[src/rtl/multicycle_control_unit.sv]
// Multicycle MIPS controller: main-decoder FSM plus ALU decoder.
// The FSM sequences one instruction at a time through a shared memory port.
// It waits on mem_ready in every memory state, so memory latency can vary.
module multicycle_control_unit #(
  parameter int ALU_CTRL_W = 3,
  parameter bit EN_BNE     = 1'b1,
  parameter bit EN_ADDI    = 1'b1
) (
  input  logic                  clk,
  input  logic                  reset_n,
  input  logic [5:0]            op,
  input  logic [5:0]            funct,
  input  logic                  alu_zero,
  input  logic                  mem_ready,
  output logic                  mem_req,
  output logic                  iord,
  output logic                  mem_write,
  output logic                  ir_write,
  output logic                  reg_dst,
  output logic                  mem_to_reg,
  output logic                  reg_write,
  output logic                  alu_src_a,
  output logic [1:0]            alu_src_b,
  output logic [ALU_CTRL_W-1:0] alu_control,
  output logic [1:0]            pc_src,
  output logic                  pc_en,
  output logic                  instr_done,
  output logic                  illegal_op
);

  typedef enum logic [3:0] {
    S_FETCH, S_DECODE, S_MEMADR, S_MEMRD, S_MEMWB, S_MEMWR,
    S_EXEC, S_ALUWB, S_BRANCH, S_ADDIEX, S_ADDIWB, S_JUMP
  } state_t;

  localparam logic [5:0] OP_RTYPE = 6'b000000;
  localparam logic [5:0] OP_LW    = 6'b100011;
  localparam logic [5:0] OP_SW    = 6'b101011;
  localparam logic [5:0] OP_BEQ   = 6'b000100;
  localparam logic [5:0] OP_BNE   = 6'b000101;
  localparam logic [5:0] OP_ADDI  = 6'b001000;
  localparam logic [5:0] OP_J     = 6'b000010;

  localparam logic [2:0] ALU_ADD = 3'b010;
  localparam logic [2:0] ALU_SUB = 3'b110;
  localparam logic [2:0] ALU_AND = 3'b000;
  localparam logic [2:0] ALU_OR  = 3'b001;
  localparam logic [2:0] ALU_SLT = 3'b111;

  state_t state, next_state;

  // Resize a 3-bit ALU operation code to the configured port width.
  function automatic logic [ALU_CTRL_W-1:0] alu_code(input logic [2:0] code);
    return ALU_CTRL_W'(code);
  endfunction

  // R-type funct fields the datapath ALU can execute.
  function automatic logic funct_legal(input logic [5:0] f);
    return (f == 6'b100000) || (f == 6'b100010) || (f == 6'b100100) ||
           (f == 6'b100101) || (f == 6'b101010);
  endfunction

  // ALU decoder for R-type instructions; unsupported functs never reach EXEC.
  function automatic logic [2:0] funct_op(input logic [5:0] f);
    logic [2:0] code;
    code = ALU_ADD;
    case (f)
      6'b100010: code = ALU_SUB;
      6'b100100: code = ALU_AND;
      6'b100101: code = ALU_OR;
      6'b101010: code = ALU_SLT;
      default:   code = ALU_ADD;
    endcase
    return code;
  endfunction

  // State register; reset abandons any instruction in flight.
  always_ff @(posedge clk) begin
    if (!reset_n) state <= S_FETCH;
    else          state <= next_state;
  end

  // Next-state and output decode; every output starts from its idle value.
  always_comb begin
    next_state  = state;
    mem_req     = 1'b0;
    iord        = 1'b0;
    mem_write   = 1'b0;
    ir_write    = 1'b0;
    reg_dst     = 1'b0;
    mem_to_reg  = 1'b0;
    reg_write   = 1'b0;
    alu_src_a   = 1'b0;
    alu_src_b   = 2'b00;
    alu_control = alu_code(ALU_ADD);
    pc_src      = 2'b00;
    pc_en       = 1'b0;
    instr_done  = 1'b0;
    illegal_op  = 1'b0;

    if (!reset_n) begin
      // Present the FETCH selects with every strobe held off.
      next_state = S_FETCH;
      alu_src_b  = 2'b01;
    end else begin
      case (state)
        S_FETCH: begin
          mem_req   = 1'b1;
          alu_src_b = 2'b01;
          if (mem_ready) begin
            ir_write   = 1'b1;
            pc_en      = 1'b1;
            next_state = S_DECODE;
          end
        end
        S_DECODE: begin
          // Branch target is computed speculatively into ALUOut here.
          alu_src_b = 2'b11;
          case (op)
            OP_LW, OP_SW: next_state = S_MEMADR;
            OP_RTYPE: begin
              if (funct_legal(funct)) begin
                next_state = S_EXEC;
              end else begin
                next_state = S_FETCH;
                illegal_op = 1'b1;
              end
            end
            OP_BEQ: next_state = S_BRANCH;
            OP_BNE: begin
              if (EN_BNE) begin
                next_state = S_BRANCH;
              end else begin
                next_state = S_FETCH;
                illegal_op = 1'b1;
              end
            end
            OP_ADDI: begin
              if (EN_ADDI) begin
                next_state = S_ADDIEX;
              end else begin
                next_state = S_FETCH;
                illegal_op = 1'b1;
              end
            end
            OP_J: next_state = S_JUMP;
            default: begin
              next_state = S_FETCH;
              illegal_op = 1'b1;
            end
          endcase
        end
        S_MEMADR: begin
          alu_src_a  = 1'b1;
          alu_src_b  = 2'b10;
          next_state = (op == OP_SW) ? S_MEMWR : S_MEMRD;
        end
        S_MEMRD: begin
          mem_req = 1'b1;
          iord    = 1'b1;
          if (mem_ready) next_state = S_MEMWB;
        end
        S_MEMWB: begin
          reg_write  = 1'b1;
          mem_to_reg = 1'b1;
          instr_done = 1'b1;
          next_state = S_FETCH;
        end
        S_MEMWR: begin
          mem_req   = 1'b1;
          iord      = 1'b1;
          mem_write = 1'b1;
          if (mem_ready) begin
            instr_done = 1'b1;
            next_state = S_FETCH;
          end
        end
        S_EXEC: begin
          alu_src_a   = 1'b1;
          alu_control = alu_code(funct_op(funct));
          next_state  = S_ALUWB;
        end
        S_ALUWB: begin
          reg_write  = 1'b1;
          reg_dst    = 1'b1;
          instr_done = 1'b1;
          next_state = S_FETCH;
        end
        S_BRANCH: begin
          alu_src_a   = 1'b1;
          alu_control = alu_code(ALU_SUB);
          pc_src      = 2'b01;
          pc_en       = (op == OP_BNE) ? ~alu_zero : alu_zero;
          instr_done  = 1'b1;
          next_state  = S_FETCH;
        end
        S_ADDIEX: begin
          alu_src_a  = 1'b1;
          alu_src_b  = 2'b10;
          next_state = S_ADDIWB;
        end
        S_ADDIWB: begin
          reg_write  = 1'b1;
          instr_done = 1'b1;
          next_state = S_FETCH;
        end
        S_JUMP: begin
          pc_src     = 2'b10;
          pc_en      = 1'b1;
          instr_done = 1'b1;
          next_state = S_FETCH;
        end
        default: next_state = S_FETCH;
      endcase
    end
  end

endmodule
[config.mk]
export PLATFORM = asap7
export DESIGN_NAME = multicycle_control_unit
export DESIGN_NICKNAME = d
export VERILOG_FILES = /design/src/rtl/multicycle_control_unit.sv
export SDC_FILE = /design/constraint.sdc
export NUM_CORES = 1
export LEC_CHECK = 0
export ABC_AREA = 1
export BUFFER_PORTS_ARGS = -buffer_cell BUFx2_ASAP7_75t_R
export CAP_MARGIN = 5
export CORE_MARGIN = 1
export CORE_UTILIZATION = 40
export CORNER = TC
export CTS_CLUSTER_DIAMETER = 30
export DETAILED_ROUTE_END_ITERATION = 12
export PLACE_DENSITY = 0.65
export SLEW_MARGIN = 30
export SYNTH_ARGS = -nofsm -noshare
export SYNTH_HDL_FRONTEND = slang
export SYNTH_SLANG_ARGS = --single-unit
[constraint.sdc]
# times in ps, capacitances in fF
create_clock -name clk -period 264 [get_ports clk]
set_input_delay 26.4 -clock clk [delete_from_list [all_inputs] [get_ports clk]]
set_output_delay 26.4 -clock clk [all_outputs]
set_load 10 [all_outputs]
==> results list, run 1 <==
- Data arrives at the worst endpoint at 250 ps.
- Critical path startpoint category: flop
* Start of the worst register-to-register path: state[0]
- In this run the count of I/O pins placed on the die edge is 34.
- Post-CTS Hold Fix Bufs: 0
- Setup slack on the worst flop-to-flop path: 17 ps
* Sum of internal, switching and leakage power: 311.5 uW
- Dominant register cell in the synthesized netlist: DFFHQNx1_ASAP7_75t_R
* Global-route usage over all layers: 6.046%
- For this run, the post-layout net count is 203.
- In this run the remaining antenna-violating nets after routing total 0.
- STA classifies the critical path endpoint as a primary output.
- Registers are responsible for 12.0% of the overall power.
- Clock sinks: 4
- DRC violations left: 0
* Logic pwr share: 80.6%
* Total count of max-transition violations in the final report: 0
- The worst pin sits at a relative slew slack of 69.38%.
* Max FO, Critical Path: 6
- The congestion estimate from routability-driven global placement came to 0.5030.
- The wire-length estimate of the detail-placed layout is 268.3 um.
- For hold timing, the worst endpoint is state[1].
* Later-pin clock latency in the skew report: 35 ps
- Slowest stage delay, CP: 83 ps
- Required time at the endpoint of the critical path: 238 ps
- Counting tap cells, the placed design contains a total of 216 instances.
* Standard-cell row count: 22
- Time the worst path needs with I/O delays and setup: 276.4 ps
- The share of synthesized area in the top cell type comes to 14.87%.
- The critical path goes through INVx5 -> NAND2x2 -> NOR2x2 -> NAND3x1 -> OR3x1 -> NOR2x1 -> BUFx6f.
* Net Sw Power: 170.3 uW
* Vias in the first global route: 1249
- Input and output buffers added on the ports amount to 33.
* Leading post-synthesis cells by cell area: NOR2x1_ASAP7_75t_R 15%, NAND2x1_ASAP7_75t_R 12%, DFFHQNx1_ASAP7_75t_R 7.9%, AOI21x1_ASAP7_75t_R 7.1%, NAND3x1_ASAP7_75t_R 6.5%
* Total CTS buffers: 3
- Setup violations remaining at the end of the flow were counted as 9.
* Library cell with the largest summed area after synthesis: NOR2x1_ASAP7_75t_R
* Antenna diode instance count: 0
* Registers with the most flip-flops: state x4
- The checks that failed: negative setup slack.
- The worst register-to-register path ends at state[2].
* Max capacitance violation total: 0
* Tightest Hold Check Type: in -> reg
- First-pass DRT Iterations: 2
- Clock-pin slew was measured on the worst setup and hold paths at 12 ps.
* Switching share of power: 54.67%
- Status: complete, but fails checks
- Number of H-tree levels: 1
* Proportion of power drawn by the clock network: 7.4%
* Avg Synthesized Cell Area: 0.1058 sq um
- Crit share post-route: 104.7%
* Sequential-to-total area share from yosys stat: 7.929%
- The die covers 65.03 sq um.
* Share of the core filled with cells: 57.04%
- The number of nets in the synthesized netlist is 155.
- Counting instances, the worst hold path has a depth of 3.
- Counting cells, the worst reg-to-reg path comes to 8.
- Once the floorplan was initialized, standard cells occupied 41.32% of the core.
* Final count of hold timing violations: 0
- Dividing the detail-routed via count by the number of cells gives 5.343.
- In this run the most critical hold path is launched from reset_n.
- After detailed routing, the average wire length per cell comes to 1.343 um.
- Number of distinct library cell variants in the gate-level netlist after synthesis: 29
- Int Power: 141.2 uW
- Cell count after synthesis: 139
* Number of design-rule violations left by the first detailed-router iteration: 1
- Setup repair after global routing missed its margin: true
- Leak Pwr: 20.84 nW
* Post-route insts no fill: 230
- Worst IR drop on VDD: 4096 uV
* Max Clock Freq: 3617 MHz
- Post-synthesis to final-layout area growth: 38.06%
* Setup skew after layout: 2.543 ps
* Most used standard cell by instance count after synthesis: NOR2x1_ASAP7_75t_R
- Die height: 8.064 um
- Critical Setup Path Class: reg -> out
- Overall via count from detail_route: 1229
- Crit path max-delay cell type: DFFHQNx2_ASAP7_75t_R
- Cell Pwr Density: 15340 nW/um^2
- Largest register FFs: 4
- Syn Std Cell Area: 14.71 sq um
- Share of synthesized flip-flops with an asynchronous set or reset: 0%
- Counting flops and latches in the post-synthesis netlist gives 4.
* Global-route wire length before repair: 517 um
- Cell at the root of the clock tree: BUFx2_ASAP7_75t_R
* Clock tree from TritonCTS: built
- Standard cell core area: 35.60 sq um
* Largest net degree at the start of global routing: 12
- Reg with most FFs: state
- Fraction of layout instances using a drive strength above 1: 46.77%
- Overflow left after global routing: 0
- Die width: 8.064 um
- Setup slack on the critical path of the routed design comes to -12.45 ps.
- No sink is reached through more buffers than the 2 on the longest clock path.
- For this block, the routed nets add up to 309 um of wire.
* Fin Hold WS: 31.43 ps
* Least-Margin Pin Slew: 97.99 ps
- For this run, the number of Yosys warnings is 1.
- Top post-synthesis cells by count: 25 x NOR2x1_ASAP7_75t_R, 21 x NAND2x1_ASAP7_75t_R, 16 x INVx1_ASAP7_75t_R
[power groups by stage]
stage / Sequential [mW] / Combinational [mW] / Clock, mW
global route: 0.0378 / 0.260 / 0.0244
CTS: 0.0373 / 0.242 / 0.0234
detailed placement: 0.0365 / 0.215 / 0
global placement: 0.0365 / 0.214 / 0
finish: 0.0375 / 0.251 / 0.0230
floorplan: 0.0319 / 0.199 / 0
[cell families after synthesis]
kind of cell,share of synthesized area (%)
simple gates,59.07
flops,7.929
compound gates,18.04
xor+xnor,1.090
buf+inv,13.88
[placed cells by master (no fill, tap or decap), types with 5 or more instances in the layout]
cell type / count
BUFx3_ASAP7_75t_R: 21
NOR2x1_ASAP7_75t_R: 24
AOI21x1_ASAP7_75t_R: 9
BUFx2_ASAP7_75t_R: 22
INVx1_ASAP7_75t_R: 16
OAI21x1_ASAP7_75t_R: 7
OR3x1_ASAP7_75t_R: 8
NAND2x1_ASAP7_75t_R: 18
NAND2x2_ASAP7_75t_R: 9
NAND3x1_ASAP7_75t_R: 6
NOR2x2_ASAP7_75t_R: 5
BUFx6f_ASAP7_75t_R: 9
[layout make-up]
cell class	count	area, sq um
Multi-Input combinational cell	109	11.93
Fill cell	204	15.29
Sequential cell	4	1.196
Inverter	21	1.152
Tap cell	44	1.283
Clock buffer	4	0.2916
Timing Repair Buffer	48	4.461
[worst max-delay path by stage]
stage	from	endpoint	slack (ps)	depth (start not counted)
2_1_floorplan	state[3]	pc_en	10	6
3_3_place_gp	state[1]	alu_control[1]	4	6
3_5_place_dp	state[1]	alu_control[1]	4	6
4_1_cts	state[0]	reg_write	-13	5
5_1_grt	state[0]	illegal_op	-21	7
6_report	state[0]	illegal_op	-12	7
[worst max-delay path, delay by kind of cell (launching register included)]
family	cells	cell delay, ps
AND/OR/NAND/NOR	5	84
buffers and inverters	2	45
flip-flops	1	83
[through the flow]
stage / setup slack, ps / TNS [ps] / cell area, sq um
2_1_floorplan: 9.918 / 0 / 14.78
3_3_place_gp: 3.641 / 0 / 18.14
3_5_place_dp: 4.017 / 0 / 18.14
4_1_cts: -12.67 / -77.18 / 19.77
5_1_grt: -21.40 / -139.2 / 20.31
6_report: -12.45 / -71.61 / 20.31
[layer usage]
| layer | up-vias | GRT usage, % | routed length (um) |
|---|---|---|---|
| M1 | 534 | - | - |
| M2 | 616 | 11.25 | 106 |
| M3 | 58 | 13.84 | 168 |
| M4 | 21 | 1.447 | 21 |
| M5 | 0 | 2.578 | 12 |
| M6 | 0 | 0 | 0 |
| M7 | - | 0 | 0 |
[what timing repair did]
| action | 4_1_cts | 5_1_grt |
|---|---|---|
| gates resized for setup | 29 | 8 |
| pin swaps | 5 | 7 |
| setup buffers | 6 | 4 |
| setup endpoints to repair | 14 | 15 |
| gates cloned | 0 | 0 |
Note: power is estimated with default switching activity, not from simulation.
==> run 2, diff against run 1 <==
- PLACE_DENSITY: 0.65 -> 0.72
==> run 2 against run 1 <==
  * The flow still finishes with violations (negative setup slack)
  * Register-to-register slack got worse by 6 ps
  * Setup slack better by 6.0 ps
  * Worst hold slack gained 0.23 ps
  * Combinational power grew 5%
  * Count of clock-buffer cells in the layout is the same
  * Flip-flop and latch count unchanged
  * Die area unchanged
  * Clock power hardly changed
  * Global-route usage fell by 0.086 points
  * Routed wire length decreased by 2.6%
  * Via count increased by 2.4%
  * First-iteration DRC count grew to 6.0 times the previous value
  * Largest power group unchanged
==> results list, run 2 (synthesized netlist as in run 1, its figures left out) <==
- Vias in the first global route: 1285
- No sink is reached through more buffers than the 2 on the longest clock path.
- Setup skew after layout: 2.440 ps
- Wire length on M3: 159 um
* Die height: 8.064 um
- The final reports fail on negative setup slack.
- After layout, the worst path uses 102.5% of the clock period.
- The critical path in this run is classified as reg -> out.
- Clock-pin slew of the registers on the worst-case setup and hold paths: 12 ps
* Number of H-tree levels: 1
- Summed over all cells, the static leakage comes to 22.25 nW.
- Setup slack on the worst flop-to-flop path: 11 ps
* Int Power: 150.1 uW
- Global-route wire length before repair: 514 um
* Logic pwr share: 82.0%
- The first routing iteration left 6 violations.
* DRC violations left: 0
- For this design, the slowest cell found on the critical path is DFFHQNx2_ASAP7_75t_R.
- Post-CTS Hold Fix Bufs: 0
* Reg power frac: 10.9%
- Standard cell core area: 35.60 sq um
- Total placed cells including tap cells: 218
* Switching share of power: 53.40%
- Total count of max-transition violations in the final report: 0
- For the worst setup path, the data arrival time is 244 ps.
- The die is 8.064 um wide.
- IO Count: 34
* Overflow left after global routing: 0
- Setup violations remaining at the end of the flow were counted as 7.
- Worst IR drop on VDD: 3583 uV
- At the pin with the least slew margin, the transition time is 98.45 ps.
- Max capacitance violation total: 0
- Critical path startpoint category: flop
* Detailed-route vias per instance: 5.376
- Critical path capture point type: primary output
- Share of the core filled with cells: 58.85%
* Slowest stage delay, CP: 70 ps
- Later-pin clock latency in the skew report: 35 ps
- Based on the critical path, the design can be clocked at up to 3697 MHz.
* Antenna diode instance count: 0
- Overall power consumption after layout is estimated at 322.2 uW.
* Antenna Violating Nets Remaining: 0
- Across all layers, the routed design uses 1258 vias.
* Required time at the endpoint of the critical path: 238 ps
- Post-DP HPWL: 247.1 um
- Clock sinks: 4
- Prior to clock tree synthesis, the placed netlist has a worst setup slack of 10.09 ps.
- In this design, the largest share of critical-path delay is due to simple AND/OR/NAND/NOR gates.
- The die covers 65.03 sq um.
- M2 Routed Length: 107 um
- The count of cells in the finished layout, fillers not included, comes to 234.
* Time the worst path needs with I/O delays and setup: 270.5 ps
- Buffers inserted during clock tree synthesis total 3.
- Routed Wire Length: 301 um
- Average routed wire per standard cell: 1.286 um
- TritonCTS built the clock tree.
- Status: complete, but fails checks
- Worst rel slew slack: 69.24%
* Proportion of power drawn by the clock network: 7.1%
* Net Sw Power: 172.1 uW
- Of the cells placed in the final design, the portion with a size suffix greater than 1 is 47.89%.
- Tightest Hold Check Type: in -> reg
- The initial utilization of the core area, before any placement, comes to 41.32%.
- Port-buffer cells: 33
- Registers with the most flip-flops: state x4
- The floorplan has 22 rows.
- Entering global routing, the biggest net connects 12 pins.
- Post-synthesis to final-layout area growth: 42.42%
* Setup slack of the critical path after layout: -6.488 ps
- Walking the worst path, the cells encountered are INVx4 -> NAND2x2 -> NOR2x1 -> AND2x4 -> INVx2 -> OAI21x1 -> BUFx3.
- At the end of routability-driven placement, the weighted congestion stood at 0.4924.
* Sum of buffers and inverters on the critical path: 3
- CTS placed an instance of BUFx2_ASAP7_75t_R at the clock tree root.
- The register with the most flip-flops in the layout has 4 of them.
* Setup TNS Final: -20.51 ps
* Cell Pwr Density: 15380 nW/um^2
- Max FO, Critical Path: 5
* Most common cell after layout, fill and taps aside: NOR2x1_ASAP7_75t_R
* Reg with most FFs: state
* Leading cell types in the layout, fill and taps excluded: 25 x NOR2x1_ASAP7_75t_R, 24 x BUFx2_ASAP7_75t_R, 18 x NAND2x1_ASAP7_75t_R, 18 x BUFx3_ASAP7_75t_R, 16 x INVx1_ASAP7_75t_R
* WL M4: 21 um
- Global-route usage over all layers: 5.960%
- Number of nets in the finished design: 207
* Setup repair after global routing missed its margin: true
* First-pass DRT Iterations: 2
- The hold violation count in the final report is 0.
==> run 2: cell types whose count changed in the layout (fill, tap and decap cells not counted) <==
cell,delta
AND3x1_ASAP7_75t_R,-1
AND3x4_ASAP7_75t_R,+1
BUFx2_ASAP7_75t_R,+2
BUFx3_ASAP7_75t_R,-3
BUFx4f_ASAP7_75t_R,+1
BUFx6f_ASAP7_75t_R,+4
NOR2x1_ASAP7_75t_R,+1
NOR2x2_ASAP7_75t_R,-1
==> run 2: layout make-up <==
cell class              count  area (sq um)
clock buffers               4        0.2916
fillers                   195         14.65
inverters                  21         1.152
multi-input cells         109         11.98
flip-flops and latches      4         1.196
well taps                  44         1.283
repair buffers             52         5.045
==> run 2: repair_timing <==
action | in CTS | in global routing
cloned | 0 | 0
endpoints found under the setup margin | 12 | 13
setup buffers | 9 | 4
gates resized for setup | 30 | 11
pin swaps | 5 | 8
==> run 2: path summary, 6_finish.rpt <==
| path | to | cells after the start | from |
|---|---|---|---|
| worst min register to register | state[2] | 4 | state[2] |
| worst min-delay path | state[1] | 3 | reset_n |
| worst max-delay path | alu_control[2] | 7 | state[3] |
| worst max register to register | state[1] | 9 | state[0] |
==> run 2: stage by stage <==
stage | area [sq um] | hold slack (ps)
CTS | 20.16 | 31.05
floorplan | 14.78 | 42.96
global placement | 18.31 | 67.21
finish | 20.95 | 31.66
detailed placement | 18.31 | 69.05
global route | 20.95 | 31.53
==> run 2: power groups by stage <==
stage               logic (mW)  registers [mW]  clock network, mW
CTS                      0.248          0.0350             0.0231
global route             0.273          0.0355             0.0246
detailed placement       0.220          0.0342                  0
floorplan                0.199          0.0319                  0
finish                   0.264          0.0352             0.0229
global placement         0.219          0.0341                  0
==> run 2: metal layers <==
metal  up-vias  global-route usage (%)  part of all wire (%)
M7           -                       0                     0
M6           0                       0                     0
M5           0                   2.776                   4.3
M4          14                   1.825                   7.0
M3          50                   13.11                    53
M2         652                   11.15                    36
M1         542                       -                     -
==> run 2: worst min-delay path, cell delays in order <==
cell                 delay [ps]
BUFx2_ASAP7_75t_R            30
OAI21x1_ASAP7_75t_R          13
AOI21x1_ASAP7_75t_R           9
==> run 3, diff against run 2 <==
- BUFFER_PORTS_ARGS: -buffer_cell BUFx2_ASAP7_75t_R -> -buffer_cell BUFx3_ASAP7_75t_R
==> run 3 against run 2 <==
  * Highest routed layer unchanged
  * Sequential share of layout area is essentially flat
  * Largest cell class unchanged
  * Register-to-register slack gained 7 ps
  * The run still ends with negative setup slack unresolved
  * Flip-flop and latch count is the same
==> results list, run 3 (synthesized netlist as in run 1, its figures left out) <==
- Status: complete, but fails checks
- Violated checks: negative setup slack
* Critical path startpoint category: flop
- Dividing the detail-routed wire length by the instance count gives 1.322 um.
- Crit path max-delay cell type: DFFHQNx2_ASAP7_75t_R
* Largest net degree at the start of global routing: 12
- Die width: 8.064 um
- For this run, the slowest stage of the critical path takes 82 ps.
- IO Count: 34
- Along the worst hold path, the cell count comes to 3.
* Routed Wire Length: 304 um
* DRC violations left: 0
* Maximum number of buffers from clock root to sink: 2
* Post-DP HPWL: 253.9 um
- Setup repair after global routing could not meet its margin everywhere.
* Max capacitance violation total: 0
- Number of nets in the finished design: 203
- Once the floorplan was initialized, standard cells occupied 41.32% of the core.
- STA puts the critical path data arrival time at 249 ps.
- The floorplan step defined a die boundary enclosing 65.03 sq um.
- Time the worst path needs with I/O delays and setup: 274.9 ps
- In this run the critical register-to-register path is launched from state[3].
* Worst rel slew slack: 69.64%
- At the later pin of the worst-skew pair, clock insertion delay measures 35 ps.
* Final count of hold timing violations: 0
* Die height: 8.064 um
- The critical path goes through INVx5 -> NAND2x2 -> NOR2x2 -> NAND3x1 -> OR3x1 -> NOR2x1 -> BUFx6f.
- Endpoint of the most critical register-to-register path: state[0]
* Total CTS buffers: 3
- Worst hold endpoint: state[1]
* Final Setup Violations: 8
* Reg with most FFs: state
- Number of filler cells placed in the layout: 205
- Summing all placed instances gives a cell area of 18.56 sq um.
- Counting cells, the worst reg-to-reg path comes to 8.
- The worst setup path is captured at a primary output.
- The kind of cell with the highest combined delay along the critical path is simple AND/OR/NAND/NOR gates.
- Min-delay src: reset_n
- After routing the design area is 20.85 sq um.
- Cell at the root of the clock tree: BUFx2_ASAP7_75t_R
- Port-buffer cells: 33
- Global-route usage over all layers: 6.057%
- Across the routed clock network, the largest skew measured is 2.251 ps.
* Crit share post-route: 104.1%
- Required time at the endpoint of the critical path: 238 ps
- The number of max-slew violations in the final report is 0.
- In the routed layout, each cell is associated on average with a via count of 5.470.
- Dividing total power by cell area gives a power density of 15500 nW/um^2.
- Setup TNS Final: -59.08 ps
* Post-synthesis to final-layout area growth: 41.73%
- The congestion estimate from routability-driven global placement came to 0.4735.
* Number of H-tree levels: 1
* Setup slack on the worst flop-to-flop path: 18 ps
- In this run, the number of DRC markers left after iteration 0 of detailed routing was 15.
- Max Clock Freq: 3637 MHz
- Clock sinks: 4
- First-pass DRT Iterations: 2
* Antenna diode instance count: 0
- The via count of the first global-routing pass came to 1300.
- Of all nets on the critical path, the largest fanout is 6.
* Clock tree from TritonCTS: built
- Overflow left after global routing: 0
- The worst hold path belongs to the class in -> reg.
- Worst IR drop on VDD: 3635 uV
- Leaving out fill and tap cells, the most frequent cell in the layout is BUFx3_ASAP7_75t_R.
- Leading cell types in the layout, fill and taps excluded: 34 x BUFx3_ASAP7_75t_R, 24 x NOR2x1_ASAP7_75t_R, 18 x NAND2x1_ASAP7_75t_R
* Global-route wire length before repair: 530 um
* Critical Setup Path Class: reg -> out
- In this run the static leakage power is 22.23 nW.
- Registers with the most flip-flops: state x4
* Largest register FFs: 4
- Setup slack of the critical path after layout: -10.94 ps
* Standard-cell row count: 22
- Standard cell core area: 35.60 sq um
* Overall via count from detail_route: 1258
* Fraction of layout instances using a drive strength above 1: 46.24%
- The detail route stage leaves a number of antenna-violating nets equal to 0.
- The design draws 323.2 uW.
* Sum of buffers and inverters on the critical path: 2
- Least-Margin Pin Slew: 97.15 ps
- After clock tree synthesis, the clock-pin slew on the worst setup and hold paths is 12 ps.
[run 3: metal layers]
metal / vias to the layer above / track usage [%] / wire [um]
M2: 649 / 11.47 / 100
M4: 13 / 2.329 / 28
M6: 0 / 0 / 0
M7: - / 0 / 0
M5: 0 / 1.718 / 10
M3: 62 / 13.65 / 164
M1: 534 / - / -
[run 3: power by group]
part	total, mW	internal, mW	switching (mW)
Clock	0.0229	0.0151	0.00782
Combinational	0.264	0.108	0.156
Sequential	0.0363	0.0280	0.00837
[run 3: worst max-delay path by stage]
stage	cells after the start	endpoint	slack, ps	start
after CTS	7	illegal_op	-10	state[0]
after floorplan	6	pc_en	10	state[3]
after global placement	6	alu_control[1]	11	state[3]
after global routing	6	alu_control[2]	-17	state[0]
final	7	illegal_op	-11	state[0]
after detailed placement	6	alu_control[1]	11	state[3]
[run 3: repair_timing]
item,in CTS,in global routing
gates resized for setup,27,4
pin swaps,7,2
hold buffers,0,0
setup endpoints to repair,10,12
setup buffers,7,3
[run 3: metrics by stage]
stage	utilization, %	cells	hold WS (ps)	setup WS (ps)
after detailed placement	52.13	216	60.36	11.19
after global routing	58.56	230	24.58	-16.95
final	58.56	230	23.17	-10.94
after CTS	57.49	227	21.71	-10.31
after global placement	52.13	216	59.68	10.71
after floorplan	-	139	42.96	9.918
[run 3: worst reg2reg max path, stage by stage, from the launching register on]
cell	delay, ps
DFFHQNx2_ASAP7_75t_R	69
BUFx6f_ASAP7_75t_R	27
NAND2x2_ASAP7_75t_R	20
NOR2x2_ASAP7_75t_R	15
BUFx3_ASAP7_75t_R	21
BUFx3_ASAP7_75t_R	19
OAI21x1_ASAP7_75t_R	28
OAI21x1_ASAP7_75t_R	20
AOI21x1_ASAP7_75t_R	14
[run 3: cell type report]
cell class	instances	area [sq um]	share of cell area [%]
tap	44	1.283	6.154
multi-input combinational	109	11.91	57.13
sequential	4	1.196	5.734
clock buffer	4	0.2916	1.399
inverter	21	1.152	5.524
timing repair buffer	48	5.016	24.06
